$ cat config.mk
export PLATFORM = asap7
export DESIGN_NAME = async_oneway_transmitter
export DESIGN_NICKNAME = d
export VERILOG_FILES = /design/src/rtl/async_oneway_transmitter_pkg.sv /design/src/rtl/async_oneway_transmitter_phase_timer.sv /design/src/rtl/async_oneway_transmitter.sv
export SDC_FILE = /design/constraint.sdc
export NUM_CORES = 1
export LEC_CHECK = 0
export ABC_AREA = 1
export BUFFER_PORTS_ARGS = -buffer_cell BUFx2_ASAP7_75t_R
export CORE_MARGIN = 1
export CORE_UTILIZATION = 45
export CORNER = TC
export CTS_BUF_LIST = BUFx4_ASAP7_75t_R BUFx8_ASAP7_75t_R BUFx16f_ASAP7_75t_R
export DETAILED_ROUTE_END_ITERATION = 6
export GPL_TIMING_DRIVEN = 0
export PLACE_DENSITY = 0.74
export REMOVE_ABC_BUFFERS = 1
export SYNTH_ARGS = -nofsm -noshare
export SYNTH_HDL_FRONTEND = slang
export SYNTH_SLANG_ARGS = --single-unit
$ cat constraint.sdc
# times in ps, capacitances in fF
create_clock -name clk_transmit -period 370 [get_ports clk_transmit]
set_input_delay 37 -clock clk_transmit [delete_from_list [all_inputs] [get_ports clk_transmit]]
set_output_delay 37 -clock clk_transmit [all_outputs]
set_load 5 [all_outputs]
$ cat src/rtl/async_oneway_transmitter_pkg.sv
// Shared constants and types for the one-way asynchronous link (transmit and receive ends).
package async_oneway_transmitter_pkg;

  localparam int MESSAGE_SIZE = 20;
  localparam int CHUNK_WIDTH  = 6;
  localparam int CHUNKS       = MESSAGE_SIZE / CHUNK_WIDTH + 1;

  typedef enum logic [2:0] {
    ST_IDLE  = 3'd0,
    ST_SETUP = 3'd1,
    ST_HIGH  = 3'd2,
    ST_LOW   = 3'd3,
    ST_TAIL  = 3'd4,
    ST_COOL  = 3'd5
  } tx_state_e;

  // The extra chunk keeps the receiver aligned even when the size is a multiple of 6.
  function automatic int chunks_for(input int msg_bits);
    return msg_bits / CHUNK_WIDTH + 1;
  endfunction

  function automatic int max2(input int a, input int b);
    return (a > b) ? a : b;
  endfunction

endpackage

$ cat src/rtl/async_oneway_transmitter_phase_timer.sv
// Down-counter timing each transmitter phase; expired while the count sits at zero.
module async_oneway_transmitter_phase_timer #(
  parameter int CNT_W = 5
) (
  input  logic             clk_i,
  input  logic             rst_ni,
  input  logic             load_i,
  input  logic [CNT_W-1:0] load_val_i,
  output logic             expired_o
);

  logic [CNT_W-1:0] cnt_q, cnt_d;

  always_comb begin
    cnt_d = cnt_q;
    if (load_i) begin
      cnt_d = load_val_i;
    end else if (cnt_q != '0) begin
      cnt_d = cnt_q - 1'b1;
    end
  end

  always_ff @(posedge clk_i) begin
    if (!rst_ni) begin
      cnt_q <= '0;
    end else begin
      cnt_q <= cnt_d;
    end
  end

  assign expired_o = (cnt_q == '0);

endmodule

$ cat src/rtl/async_oneway_transmitter.sv
// Transmit end of the one-way asynchronous link: frames a message into slow,
// debouncer-friendly 6-bit chunks strobed by packet_pulse.
module async_oneway_transmitter
  import async_oneway_transmitter_pkg::*;
#(
  parameter int MSG_W        = MESSAGE_SIZE,
  parameter int SETUP_CYCLES = 16,
  parameter int HOLD_CYCLES  = 16,
  parameter int GAP_CYCLES   = 16,
  parameter int TAIL_CYCLES  = 16,
  parameter int IDLE_CYCLES  = 16
) (
  input  logic             clk_transmit,
  input  logic             rst_n,
  input  logic             start,
  input  logic [MSG_W-1:0] message,
  output logic             busy,
  output logic             done,
  output logic             transmit_ctrl,
  output logic             packet_pulse,
  output logic [5:0]       dout
);

  localparam int NCH     = chunks_for(MSG_W);
  localparam int SR_W    = NCH * CHUNK_WIDTH;
  localparam int MAX_CYC = max2(max2(max2(SETUP_CYCLES, HOLD_CYCLES),
                                     max2(GAP_CYCLES, TAIL_CYCLES)), IDLE_CYCLES);
  localparam int CNT_W   = $clog2(MAX_CYC) + 1;
  localparam int IDX_W   = $clog2(NCH) + 1;

  localparam logic [CNT_W-1:0] SETUP_LD = CNT_W'(SETUP_CYCLES - 1);
  localparam logic [CNT_W-1:0] HOLD_LD  = CNT_W'(HOLD_CYCLES - 1);
  localparam logic [CNT_W-1:0] GAP_LD   = CNT_W'(GAP_CYCLES - 1);
  localparam logic [CNT_W-1:0] TAIL_LD  = CNT_W'(TAIL_CYCLES - 1);
  localparam logic [CNT_W-1:0] IDLE_LD  = CNT_W'(IDLE_CYCLES - 1);
  localparam logic [IDX_W-1:0] LAST_IDX = IDX_W'(NCH - 1);

  if (SETUP_CYCLES < 1 || HOLD_CYCLES < 1 || GAP_CYCLES < 1 ||
      TAIL_CYCLES < 1 || IDLE_CYCLES < 1) begin : g_param_check
    $error("async_oneway_transmitter: every phase length must be at least 1 cycle");
  end

  tx_state_e        state_q, state_d;
  logic [SR_W-1:0]  sr_q, sr_d;
  logic [IDX_W-1:0] idx_q, idx_d;
  logic             tmr_load, tmr_expired;
  logic [CNT_W-1:0] tmr_val;

  logic             busy_q, busy_d;
  logic             done_q, done_d;
  logic             ctrl_q, ctrl_d;
  logic             pulse_q, pulse_d;
  logic [5:0]       dout_q, dout_d;

  async_oneway_transmitter_phase_timer #(
    .CNT_W (CNT_W)
  ) u_timer (
    .clk_i      (clk_transmit),
    .rst_ni     (rst_n),
    .load_i     (tmr_load),
    .load_val_i (tmr_val),
    .expired_o  (tmr_expired)
  );

  always_comb begin
    state_d = state_q;
    sr_d    = sr_q;
    idx_d   = idx_q;
    unique case (state_q)
      ST_IDLE: begin
        if (start) begin
          state_d = ST_SETUP;
          sr_d    = SR_W'(message);
          idx_d   = '0;
        end
      end
      ST_SETUP: if (tmr_expired) state_d = ST_HIGH;
      ST_HIGH:  if (tmr_expired) state_d = ST_LOW;
      ST_LOW: begin
        if (tmr_expired) begin
          if (idx_q == LAST_IDX) begin
            state_d = ST_TAIL;
          end else begin
            state_d = ST_HIGH;
            sr_d    = sr_q >> CHUNK_WIDTH;
            idx_d   = idx_q + 1'b1;
          end
        end
      end
      ST_TAIL:  if (tmr_expired) state_d = ST_COOL;
      ST_COOL:  if (tmr_expired) state_d = ST_IDLE;
      default:  state_d = ST_IDLE;
    endcase
  end

  // Each state entry reloads the timer so the state lasts exactly its phase length.
  always_comb begin
    tmr_load = (state_d != state_q);
    tmr_val  = '0;
    unique case (state_d)
      ST_SETUP: tmr_val = SETUP_LD;
      ST_HIGH:  tmr_val = HOLD_LD;
      ST_LOW:   tmr_val = GAP_LD;
      ST_TAIL:  tmr_val = TAIL_LD;
      ST_COOL:  tmr_val = IDLE_LD;
      default:  tmr_val = '0;
    endcase
  end

  // Outputs decode the next state, so data and pulse rise on the same edge.
  always_comb begin
    busy_d  = (state_d != ST_IDLE);
    ctrl_d  = (state_d == ST_SETUP) || (state_d == ST_HIGH) ||
              (state_d == ST_LOW)   || (state_d == ST_TAIL);
    pulse_d = (state_d == ST_HIGH);
    dout_d  = pulse_d ? sr_d[CHUNK_WIDTH-1:0] : 6'd0;
    done_d  = (state_q == ST_TAIL) && (state_d == ST_COOL);
  end

  always_ff @(posedge clk_transmit) begin
    if (!rst_n) begin
      state_q <= ST_IDLE;
      idx_q   <= '0;
      busy_q  <= 1'b0;
      done_q  <= 1'b0;
      ctrl_q  <= 1'b0;
      pulse_q <= 1'b0;
      dout_q  <= '0;
    end else begin
      state_q <= state_d;
      idx_q   <= idx_d;
      busy_q  <= busy_d;
      done_q  <= done_d;
      ctrl_q  <= ctrl_d;
      pulse_q <= pulse_d;
      dout_q  <= dout_d;
    end
  end

  always_ff @(posedge clk_transmit) begin
    sr_q <= sr_d;
  end

  assign busy          = busy_q;
  assign done          = done_q;
  assign transmit_ctrl = ctrl_q;
  assign packet_pulse  = pulse_q;
  assign dout          = dout_q;

endmodule

==> out/results.ini, run 1 <==
[run_status]
status = completed

[logic_synthesis]
yosysMostFrequentCell = INVx1
yosysSeqAreaShare_pct = 42.53
syn-cell-area_um2 = 28.11
yosysWarnings = 1
netlist-cell-type-count = 31
synth_area_leaders = DFFHQNx1 43%, INVx1 6.7%, NOR2x1 6.5%
yosys.area.top_type = DFFHQNx1
async_flop_share_pct = 0
avgSynthCellArea_um2 = 0.1289
synth-compound-area-share_pct = 22.98
ys_ff_latch = 41
synth-simple-area-share_pct = 22.82
netlist_instances = 218
synthAdderAreaFrac_pct = 0
ys.flop_type = DFFHQNx1
synth_commonest_cells = 43 x INVx1, 41 x DFFHQNx1, 21 x NOR2x1
synth_top_area_share_pct = 42.53
synth_comb_area_leader = compound AO/OA/AOI/OAI gates
synth_xor_area_share_pct = 1.141

[pwr]
vdd_drop_max_uv = 3458
total_power_uw = 554.0
pwr_density_cell_nw_per_um2 = 17010
leakage_nw = 25.18

[route]
dr.pass1.iters = 4
drtAntennaViolNets = 0
drc = 0
initialDrtViolationCount = 35
wirelength_um = 455
vias = 1810
vias_per_cell = 5.858
wl_per_cell_um = 1.472

[finish]
finalInstanceArea_um2 = 32.56
finalCoreUtilization_pct = 55.00
multi_input_area_um2 = 13.34
drive_gt1_share_pct = 30.43
n_antenna_cell = 0
ff_latch_area_um2 = 11.97
area.growth.synth_to_final_pct = 15.82
fin_cells = 309
num-fill-cells = 306
layout.nets = 275

[floorplanning]
io_pins = 33
die-height_um = 9.903
coreArea_um2 = 59.19
placementRows = 28
start_util_pct = 47.49
die_w_um = 9.903
die_area_um2 = 98.07

[setup_path]
crit_chain = INVx2 > NAND3x1 > NOR2x1 > AOI21x1 > AO31x2 > INVx1 > AOI21x1 > NOR2x1 > NOR2x1
r2r_slack_ps = 18
rr_startpoint = state_q[1]$_SDFF_PN0_
cp-end-kind = flop
path_common_cell = NOR2x1
crit_type = flop to flop
crit_fanout = 15
cp_data_arrival_time_ps = 396
required_ps = 414
reg2regPathDepth = 9
start_kind = flop
timing.rr.end = u_timer.cnt_q[1]$_SDFFE_PN0P_
slowest_stage = DFFHQNx1
critical-path-max-stage-delay_ps = 87

[clock_tree]
numCtsBuffers = 5
postCtsSetupBuffers = 0
htree_levels = 2
cts_buffer_depth = 2
worstSkewPairLatency_ps = 56
cts-root-buf = BUFx4
clkTransAtPathRegs_ps = 26
cts_sinks = 41
cts_tree = built

[placed_design]
place_hpwl_um = 321.1
dpl.cell_count = 296
place.gp.congestion = 0.4905
port_buffers = 32
place_area_um2 = 31.24

[sta]
final_max_slew_viol_count = 0
rsz0062_at_grt = no
period_share_pct = 95.20
fin_crit_ps = 352.2
fin_worst_skew_ps = 3.579
setup_viol = 0
worst_pin_slew_ps = 157.5
timing.fmax_ghz = 2.839
hold_slack_ps = 1.867
hold_viol = 0
max_slew_margin_pct = 50.77

[global_routing]
grt_max_degree = 24
grt_pass1_wl_um = 750
grt-ovfl-total = 0
grt_pass1_vias = 1715
grt.total_usage_pct = 5.858

[min_path]
holdCritPathClass = input port to flop
min_delay_path_depth = 2
hp-start = message[19]
whs_endpoint = sr_q[19]$_DFFE_PP_

[job]
cap_violations = 0

## routing by layer
metal  vias to the layer above  routed length (µm)  global-route usage [%]
M1                         773                   -                       -
M2                         920                 197                   13.81
M3                          97                 201                   11.03
M4                          20                  40                   2.026
M5                           0                  15                   1.766
M6                           0                   0                       0
M7                           -                   0                       0
## layout by cell type (no fill, tap or decap)
cell type and n:
OA21x2 1, INVx2 5, OA211x2 1, AO22x1 6, NOR3x1 2, AOI211x1 3
AO21x1 18, BUFx4 5, BUFx8 1, AND5x1 1, DFFHQNx2 1, NOR2x2 2
INVx5 1, INVx3 1, OR2x2 1, AOI21x1 4, AO31x2 1, NAND3x1 2
AND3x1 3, NAND2x1 11, XNOR2x2 1, NOR2x1 21, DFFHQNx1 40, OAI21x1 7
XOR2x2 1, NOR3x2 1, AO32x1 14, OR3x1 1, NAND2x2 7, AND2x2 11
INVx1 42, BUFx2 36, AOI221x1 1
## worst max-delay path by stage
| stage | cells past startpoint | endpoint | from | slack, ps |
|---|---|---|---|---|
| after CTS | 8 | idx_q[1]$_SDFFE_PN0P_ | state_q[1]$_SDFF_PN0_ | 12 |
| after floorplan | 8 | idx_q[1]$_SDFFE_PN0P_ | state_q[0]$_SDFF_PN0_ | 0.8 |
| after detailed placement | 8 | idx_q[1]$_SDFFE_PN0P_ | state_q[0]$_SDFF_PN0_ | -52 |
| after global routing | 9 | u_timer.cnt_q[3]$_SDFFE_PN0P_ | state_q[1]$_SDFF_PN0_ | 3 |
| final | 9 | u_timer.cnt_q[1]$_SDFFE_PN0P_ | state_q[1]$_SDFF_PN0_ | 18 |
| after global placement | 8 | idx_q[1]$_SDFFE_PN0P_ | state_q[0]$_SDFF_PN0_ | -53 |
## per-stage QoR
stage / setup WS (ps) / setup TNS, ps
floorplan: 0.8130 / 0
global placement: -52.61 / -141.9
detailed placement: -52.33 / -140.1
CTS: 11.64 / 0
global route: 3.385 / 0
finish: 17.77 / 0
## cells by family (layout without fill, tap and decap cells)
kind of cell              Yosys count  after routing
AOI/OAI and AO/OA                  56             56
DFF                                41             41
buffers and inverters              57             91
xor gates and xnor gates            2              2
and+or+nand+nor                    62             63
## where the power goes
part | leakage, nW | switching (mW) | internal [mW]
Combinational | 14.9 | 0.151 | 0.0922
Sequential | 9.31 | 0.0230 | 0.207
Clock | 1.01 | 0.0441 | 0.0359
## state kept, by name (all words and copies together), names as in the netlist
| signal | cells |
|---|---|
| idx_q | 3 |
| state_q | 3 |
| transmit_ctrl | 1 |
| sr_q | 20 |
| done | 1 |
| dout | 6 |
| busy | 1 |
| u_timer.cnt_q | 5 |
| packet_pulse | 1 |
## critical path, delay by kind of cell (launching register included)
kind,cells,cell delay [ps]
flip-flops,1,87
buffers and inverters,2,52
AO/OA/AOI/OAI,3,90
AND/OR/NAND/NOR,4,109
## what timing repair did
item                                   CTS  global route
pin swaps                                1             0
resized for setup                        2             1
hold buffers                             1             3
endpoints found under the hold margin    1             3
setup endpoints to repair                9             1
gates cloned                             1             0
## cell type report
type	instances	share of cell area (%)
multi-input combinational	121	40.98
sequential	41	36.77
timing repair buffer	36	8.061
inverter	47	6.583
tap	56	5.016
clock buffer	6	2.105
clock inverter	2	0.4926
(Power assumes the default switching activity.)
==> run 2, diff against run 1 <==
--- a/config.mk
+++ b/config.mk
@@ -7,6 +7,7 @@
 export LEC_CHECK = 0
 export ABC_AREA = 1
 export BUFFER_PORTS_ARGS = -buffer_cell BUFx2_ASAP7_75t_R
+export CORE_ASPECT_RATIO = 1.75
 export CORE_MARGIN = 1
 export CORE_UTILIZATION = 45
 export CORNER = TC
@@ -17,4 +18,6 @@
 export REMOVE_ABC_BUFFERS = 1
 export SYNTH_ARGS = -nofsm -noshare
 export SYNTH_HDL_FRONTEND = slang
+export SYNTH_HIERARCHICAL = 1
+export SYNTH_MINIMUM_KEEP_SIZE = 0
 export SYNTH_SLANG_ARGS = --single-unit
==> out/results.ini, run 2 <==
[route]
dr.pass1.iters = 3  ; -1
initialDrtViolationCount = 16  ; -54%
wl_m4_um = 23  ; -43%
wl_m2_um = 142  ; -28%
wl_per_cell_um = 1.176  ; -20%
vias_per_cell = 4.913  ; -16%
routed-wl-m3_um = 227  ; +13%
drtAntennaViolNets = 0  ; unchanged
drc = 0  ; unchanged
wirelength_um = 421  ; -7.5%
vias = 1759  ; -2.8%

[job]
cap_violations = 0  ; unchanged

[sta]
max_slew_margin_pct = 63.73  ; +13 points
timing.fmax_ghz = 2.910  ; +2.5%
hold_viol = 0  ; unchanged
fin_crit_ps = 343.7  ; -8.571 ps
rsz0062_at_grt = no
hold_slack_ps = 14.77  ; +12.90 ps
worst_pin_slew_ps = 116.1  ; -41.48 ps
period_share_pct = 92.88  ; -2.3 points
fin_worst_skew_ps = 3.213  ; -0.3665 ps
setup_viol = 0  ; unchanged
final_max_slew_viol_count = 0  ; unchanged

[logic_synthesis]
yosysMostFrequentCell = DFFHQNx1
ys.flop_type = DFFHQNx1
ys_ff_latch = 41  ; unchanged
yosys.area.top_type = DFFHQNx1
avgSynthCellArea_um2 = 0.1335  ; +3.5%
synth_top_area_share_pct = 40.16  ; -2.4 points
yosysWarnings = 33  ; +32
netlist-cell-type-count = 30  ; -3.2%
async_flop_share_pct = 0  ; unchanged
netlist_instances = 223  ; +2.3%
syn-cell-area_um2 = 29.77  ; +5.9%
synth_commonest_cells = 41 x DFFHQNx1, 35 x INVx1, 31 x NOR2x1
yosysSeqAreaShare_pct = 40.16  ; -2.4 points
synth_area_leaders = DFFHQNx1 40%, OAI21x1 9.4%, NOR2x1 9.1%

[finish]
num-fill-cells = 329  ; +7.5%
n_antenna_cell = 0  ; unchanged
area.growth.synth_to_final_pct = 23.12
largest_reg_flops = 20  ; unchanged
ff_latch_area_um2 = 11.97  ; unchanged
top_register = sr_q
drive_gt1_share_pct = 35.36  ; +4.9 points
mostFrequentLayoutCell = BUFx2
final_cell_mix = 44 x BUFx2, 40 x DFFHQNx1, 34 x INVx1
multi_input_area_um2 = 14.68  ; +10%
layout.nets = 302  ; +9.8%

[global_routing]
grt_pass1_wl_um = 726  ; -3.2%
grt_max_degree = 23  ; -4.2%
grt_pass1_vias = 1723  ; +0.47%
grt-ovfl-total = 0  ; unchanged
grt.total_usage_pct = 5.469  ; -0.39 points

[floorplanning]
die_area_um2 = 104.0  ; +6.0%
die-height_um = 12.76  ; +29%
placementRows = 39  ; +39%
coreArea_um2 = 64.25  ; +8.5%
io_pins = 33  ; unchanged
die_w_um = 8.148  ; -18%
start_util_pct = 46.33  ; -1.2 points

[setup_path]
critical-path-max-stage-delay_ps = 76  ; -11 ps
path_buf_inv = 2  ; unchanged
cpLargestDelayFamily = simple AND/OR/NAND/NOR gates
cp_data_arrival_time_ps = 400  ; +4 ps
required_ps = 426  ; +12 ps
start_kind = flop
crit_type = flop to flop
slowest_stage = DFFHQNx2
crit_chain = NAND2x2 > NOR2x2 > NAND2x2 > INVx2 > NOR2x1 > AOI21x1 > NAND2x1 > NAND2x1 > NAND3x2 > INVx2 > OAI21x1 > NOR2x1 > OA21x2
crit_fanout = 6  ; -9
cp-end-kind = flop

[placed_design]
place_hpwl_um = 312.9  ; -2.6%
place.gp.congestion = 0.5119  ; +4.4%
port_buffers = 32  ; unchanged

[clock_tree]
htree_levels = 2  ; unchanged
cts_sinks = 41  ; unchanged
cts-root-buf = BUFx4
cts_buffer_depth = 2  ; unchanged
numCtsBuffers = 5  ; unchanged
cts_tree = built
worstSkewPairLatency_ps = 57  ; about the same
clkTransAtPathRegs_ps = 24  ; -2 ps

[pwr]
pwr_density_cell_nw_per_um2 = 15690  ; -7.8%
total_power_uw = 575.0  ; +3.8%
leakage_nw = 29.39  ; +17%
vdd_drop_max_uv = 2893  ; -16%

[min_path]
holdCritPathClass = input port to flop

[run_status]
status = completed

-- run 2: cell types whose count changed in the layout (fill, tap and decap cells not counted), sizes merged, moves of 5 or more --
cell and delta:
AOI22 +6, AOI21 +5, AO21 -15, INV -9
BUF +24, NOR2 +13, AO32 -14, OAI21 +17
NAND2 +7
-- run 2: layout make-up --
| type | instances | share of cell area [%] |
|---|---|---|
| multi-input combinational | 132 | 40.06 |
| timing repair buffer | 58 | 12.41 |
| tie | 1 | 0.1193 |
| tap | 78 | 6.205 |
| clock buffer | 8 | 3.421 |
| inverter | 40 | 5.131 |
| sequential | 41 | 32.66 |
-- run 2: repair_timing --
| action | 4_1_cts | 5_1_grt |
|---|---|---|
| hold endpoints to repair | 12 | 0 |
| setup endpoints to repair | 15 | 2 |
| hold buffers | 12 | 0 |
| gates resized for setup | 3 | 0 |
| pin swaps | 1 | 1 |
| setup buffers | 5 | 9 |
-- run 2: worst min-delay path, stage by stage --
cell and delay, ps:
BUFx2 31, OAI21x1 13, AOI21x1 8
-- run 2: kinds of logic (layout without fill, tap and decap cells) --
kind of cell | Yosys count | count (layout) | share of synthesized area [%]
xor gates and xnor gates | 1 | 1 | 0.5387
and+or+nand+nor | 79 | 79 | 27.33
other | 1 | 1 | 0.1469
DFF | 41 | 41 | 40.16
AOI/OAI and AO/OA | 52 | 52 | 21.01
buffers and inverters | 49 | 106 | 10.82
-- run 2: path summary, 6_finish.rpt --
| check | from | end | slack (ps) | cells past startpoint |
|---|---|---|---|---|
| setup / recovery | u_timer/cnt_q[0]$_SDFFE_PN0P_ | u_timer/cnt_q[4]$_SDFFE_PN0P_ | 26 | 13 |
| hold / removal | rst_n | u_timer/cnt_q[0]$_SDFFE_PN0P_ | 15 | 3 |
| setup reg to reg | u_timer/cnt_q[0]$_SDFFE_PN0P_ | u_timer/cnt_q[4]$_SDFFE_PN0P_ | 26 | 13 |
| hold reg to reg | sr_q[13]$_DFFE_PP_ | sr_q[13]$_DFFE_PP_ | 52 | 1 |
-- run 2: power by group --
| group | leakage [nW] | switching, mW | internal (mW) |
|---|---|---|---|
| sequential | 9.31 | 0.0294 | 0.199 |
| clock | 1.74 | 0.0440 | 0.0656 |
| combinational | 18.3 | 0.140 | 0.0968 |
-- run 2: through the flow --
stage	setup WS (ps)	instances	TNS, ps	instance area (µm²)	util (%)
final	26.34	358	0	36.65	57.05
after global routing	7.665	358	0	36.65	57.05
after CTS	11.04	349	0	35.87	55.82
after detailed placement	-20.87	324	-160.8	33.02	51.40
after global placement	-19.94	324	-147.9	33.02	51.40
after floorplan	5.625	214	0	28.42	-
-- run 2: layer usage --
| metal | track usage [%] | part of all wire (%) | vias to the layer above |
|---|---|---|---|
| M3 | 11.29 | 54 | 48 |
| M4 | 1.980 | 5.5 | 19 |
| M6 | 0 | 0 | 0 |
| M5 | 3.798 | 6.7 | 0 |
| M1 | - | - | 803 |
| M2 | 9.841 | 34 | 889 |
| M7 | 0 | 0 | - |
==> run 3, diff against run 2 <==
--- a/config.mk
+++ b/config.mk
@@ -14,6 +14,7 @@
 export CTS_BUF_LIST = BUFx4_ASAP7_75t_R BUFx8_ASAP7_75t_R BUFx16f_ASAP7_75t_R
 export DETAILED_ROUTE_END_ITERATION = 6
 export GPL_TIMING_DRIVEN = 0
+export MAX_ROUTING_LAYER = M5
 export PLACE_DENSITY = 0.74
 export REMOVE_ABC_BUFFERS = 1
 export SYNTH_ARGS = -nofsm -noshare
==> out/results.ini, run 3 (synthesis results as in run 2) <==
[run_status]
status = completed

[setup_path]
crit_chain = NAND2x2 > NOR2x2 > NAND2x2 > INVx2 > NOR2x1 > AOI21x1 > NAND2x1 > NAND2x1 > NAND3x2 > INVx2 > OAI21x1 > NOR2x1 > OA21x2
crit_type = flop to flop
start_kind = flop
critical-path-max-stage-delay_ps = 76  ; about the same
crit_fanout = 6  ; unchanged
slowest_stage = DFFHQNx2
r2r_slack_ps = 26  ; about the same
cp_data_arrival_time_ps = 400  ; about the same
cpLargestDelayFamily = simple AND/OR/NAND/NOR gates
cp-end-kind = flop
required_ps = 426  ; about the same
path_buf_inv = 2  ; unchanged

[route]
initialDrtViolationCount = 16  ; unchanged
wl_per_cell_um = 1.179  ; +0.24%
wirelength_um = 422  ; +0.24%
wl_m2_um = 144  ; +1.4%
drc = 0  ; unchanged
routed-wl-m3_um = 233  ; +2.6%
drtAntennaViolNets = 0  ; unchanged
vias_per_cell = 4.925  ; +0.23%
dr.pass1.iters = 3  ; unchanged
wl_m4_um = 21  ; -8.7%
vias = 1763  ; +0.23%

[floorplanning]
placementRows = 39  ; unchanged
die-height_um = 12.76  ; unchanged
io_pins = 33  ; unchanged
coreArea_um2 = 64.25  ; unchanged
die_area_um2 = 104.0  ; unchanged
die_w_um = 8.148  ; unchanged
start_util_pct = 46.33  ; unchanged

[pwr]
p_int_uw = 361.8  ; about the same
p_clk_share_pct = 19.1  ; about the same
leakage_nw = 29.39  ; unchanged
power_frac_seq_pct = 39.8  ; about the same
vdd_drop_max_uv = 2893  ; about the same
combinationalPowerShare_pct = 41.1  ; about the same
sw_frac_of_total_pct = 37.11  ; +0.047 points
pwr_density_cell_nw_per_um2 = 15700  ; about the same
switchingPower_uw = 213.6  ; +0.20%

[finish]
top_register = sr_q
mostFrequentLayoutCell = BUFx2
drive_gt1_share_pct = 35.36  ; unchanged
layout.nets = 302  ; unchanged
n_antenna_cell = 0  ; unchanged
finalInstanceArea_um2 = 36.65  ; unchanged
largest_reg_flops = 20  ; unchanged
finalCoreUtilization_pct = 57.05  ; unchanged
final_cell_mix = 44 x BUFx2, 40 x DFFHQNx1, 34 x INVx1
area.growth.synth_to_final_pct = 23.12  ; unchanged

[sta]
rsz0062_at_grt = no
period_share_pct = 92.96  ; about the same
final_max_slew_viol_count = 0  ; unchanged
hold_viol = 0  ; unchanged
worst_pin_slew_ps = 115.9  ; -0.1764 ps
max_slew_margin_pct = 63.79  ; about the same
setup_viol = 0  ; unchanged
fin_worst_skew_ps = 3.114  ; -0.09829 ps
timing.fmax_ghz = 2.908  ; about the same
fin_setup_tns_ps = 0  ; unchanged
setup_slack_ps = 26.06  ; -0.2775 ps
hold_slack_ps = 14.31  ; -0.4540 ps
fin_crit_ps = 343.9  ; +0.2775 ps

[placed_design]
place_area_um2 = 33.02  ; unchanged
port_buffers = 32  ; unchanged
place.gp.congestion = 0.5352  ; +4.6%
place_hpwl_um = 312.9  ; unchanged
pre_cts_slack_ps = -20.98  ; -0.1143 ps

[clock_tree]
cts-root-buf = BUFx4
worstSkewPairLatency_ps = 56  ; about the same
htree_levels = 2  ; unchanged
clkTransAtPathRegs_ps = 24  ; about the same
cts_sinks = 41  ; unchanged
cts_buffer_depth = 2  ; unchanged
cts_tree = built
numCtsBuffers = 5  ; unchanged

[min_path]
holdCritPathClass = input port to flop

[global_routing]
grt_pass1_vias = 1711  ; -0.70%
grt-ovfl-total = 0  ; unchanged
grt_max_degree = 23  ; unchanged
grt.total_usage_pct = 7.160  ; +1.7 points
grt_pass1_wl_um = 730  ; +0.55%

[job]
cap_violations = 0  ; unchanged

[run 3: power groups by stage]
stage / registers [mW] / clock network, mW / logic [mW]
floorplan: 0.234 / 0 / 0.177
global placement: 0.236 / 0 / 0.199
detailed placement: 0.237 / 0 / 0.200
CTS: 0.230 / 0.112 / 0.215
global route: 0.231 / 0.115 / 0.249
finish: 0.229 / 0.110 / 0.237
[run 3: repair_timing]
action / in CTS / in global routing
pin swaps: 1 / 1
setup endpoints to repair: 15 / 2
gates resized for setup: 3 / 0
hold buffers: 12 / 0
endpoints found under the hold margin: 12 / 0
setup buffers: 5 / 9
[run 3: worst paths after layout]
kind | from | to | depth (start not counted)
max | u_timer/cnt_q[0]$_SDFFE_PN0P_ | u_timer/cnt_q[4]$_SDFFE_PN0P_ | 13
min reg2reg | sr_q[13]$_DFFE_PP_ | sr_q[13]$_DFFE_PP_ | 1
max reg2reg | u_timer/cnt_q[0]$_SDFFE_PN0P_ | u_timer/cnt_q[4]$_SDFFE_PN0P_ | 13
min | rst_n | u_timer/cnt_q[0]$_SDFFE_PN0P_ | 3
[run 3: through the flow]
| stage | cells | total power, mW |
|---|---|---|
| after detailed placement | 324 | 0.4369 |
| after CTS | 349 | 0.5568 |
| after floorplan | 214 | 0.4108 |
| final | 358 | 0.5754 |
| after global routing | 358 | 0.5959 |
| after global placement | 324 | 0.4353 |
[run 3: tightest hold or removal path, stage by stage]
cell     delay [ps]
BUFx2            30
OAI21x1          13
AOI21x1           8
[run 3: per-layer routing]
| layer | share of wire [%] | GRT usage, % |
|---|---|---|
| M6 | 0 | - |
| M7 | 0 | - |
| M2 | 34 | 9.950 |
| M4 | 5.0 | 1.861 |
| M5 | 5.5 | 3.434 |
| M3 | 55 | 11.59 |
[run 3: cell type report]
| cell class | instances | area (µm²) |
|---|---|---|
| fill | 329 | 27.60 |
| tie | 1 | 0.04374 |
| timing repair buffer | 58 | 4.549 |
| inverter | 40 | 1.881 |
| clock buffer | 8 | 1.254 |
| multi-input combinational | 132 | 14.68 |
| sequential | 41 | 11.97 |
| tap | 78 | 2.274 |
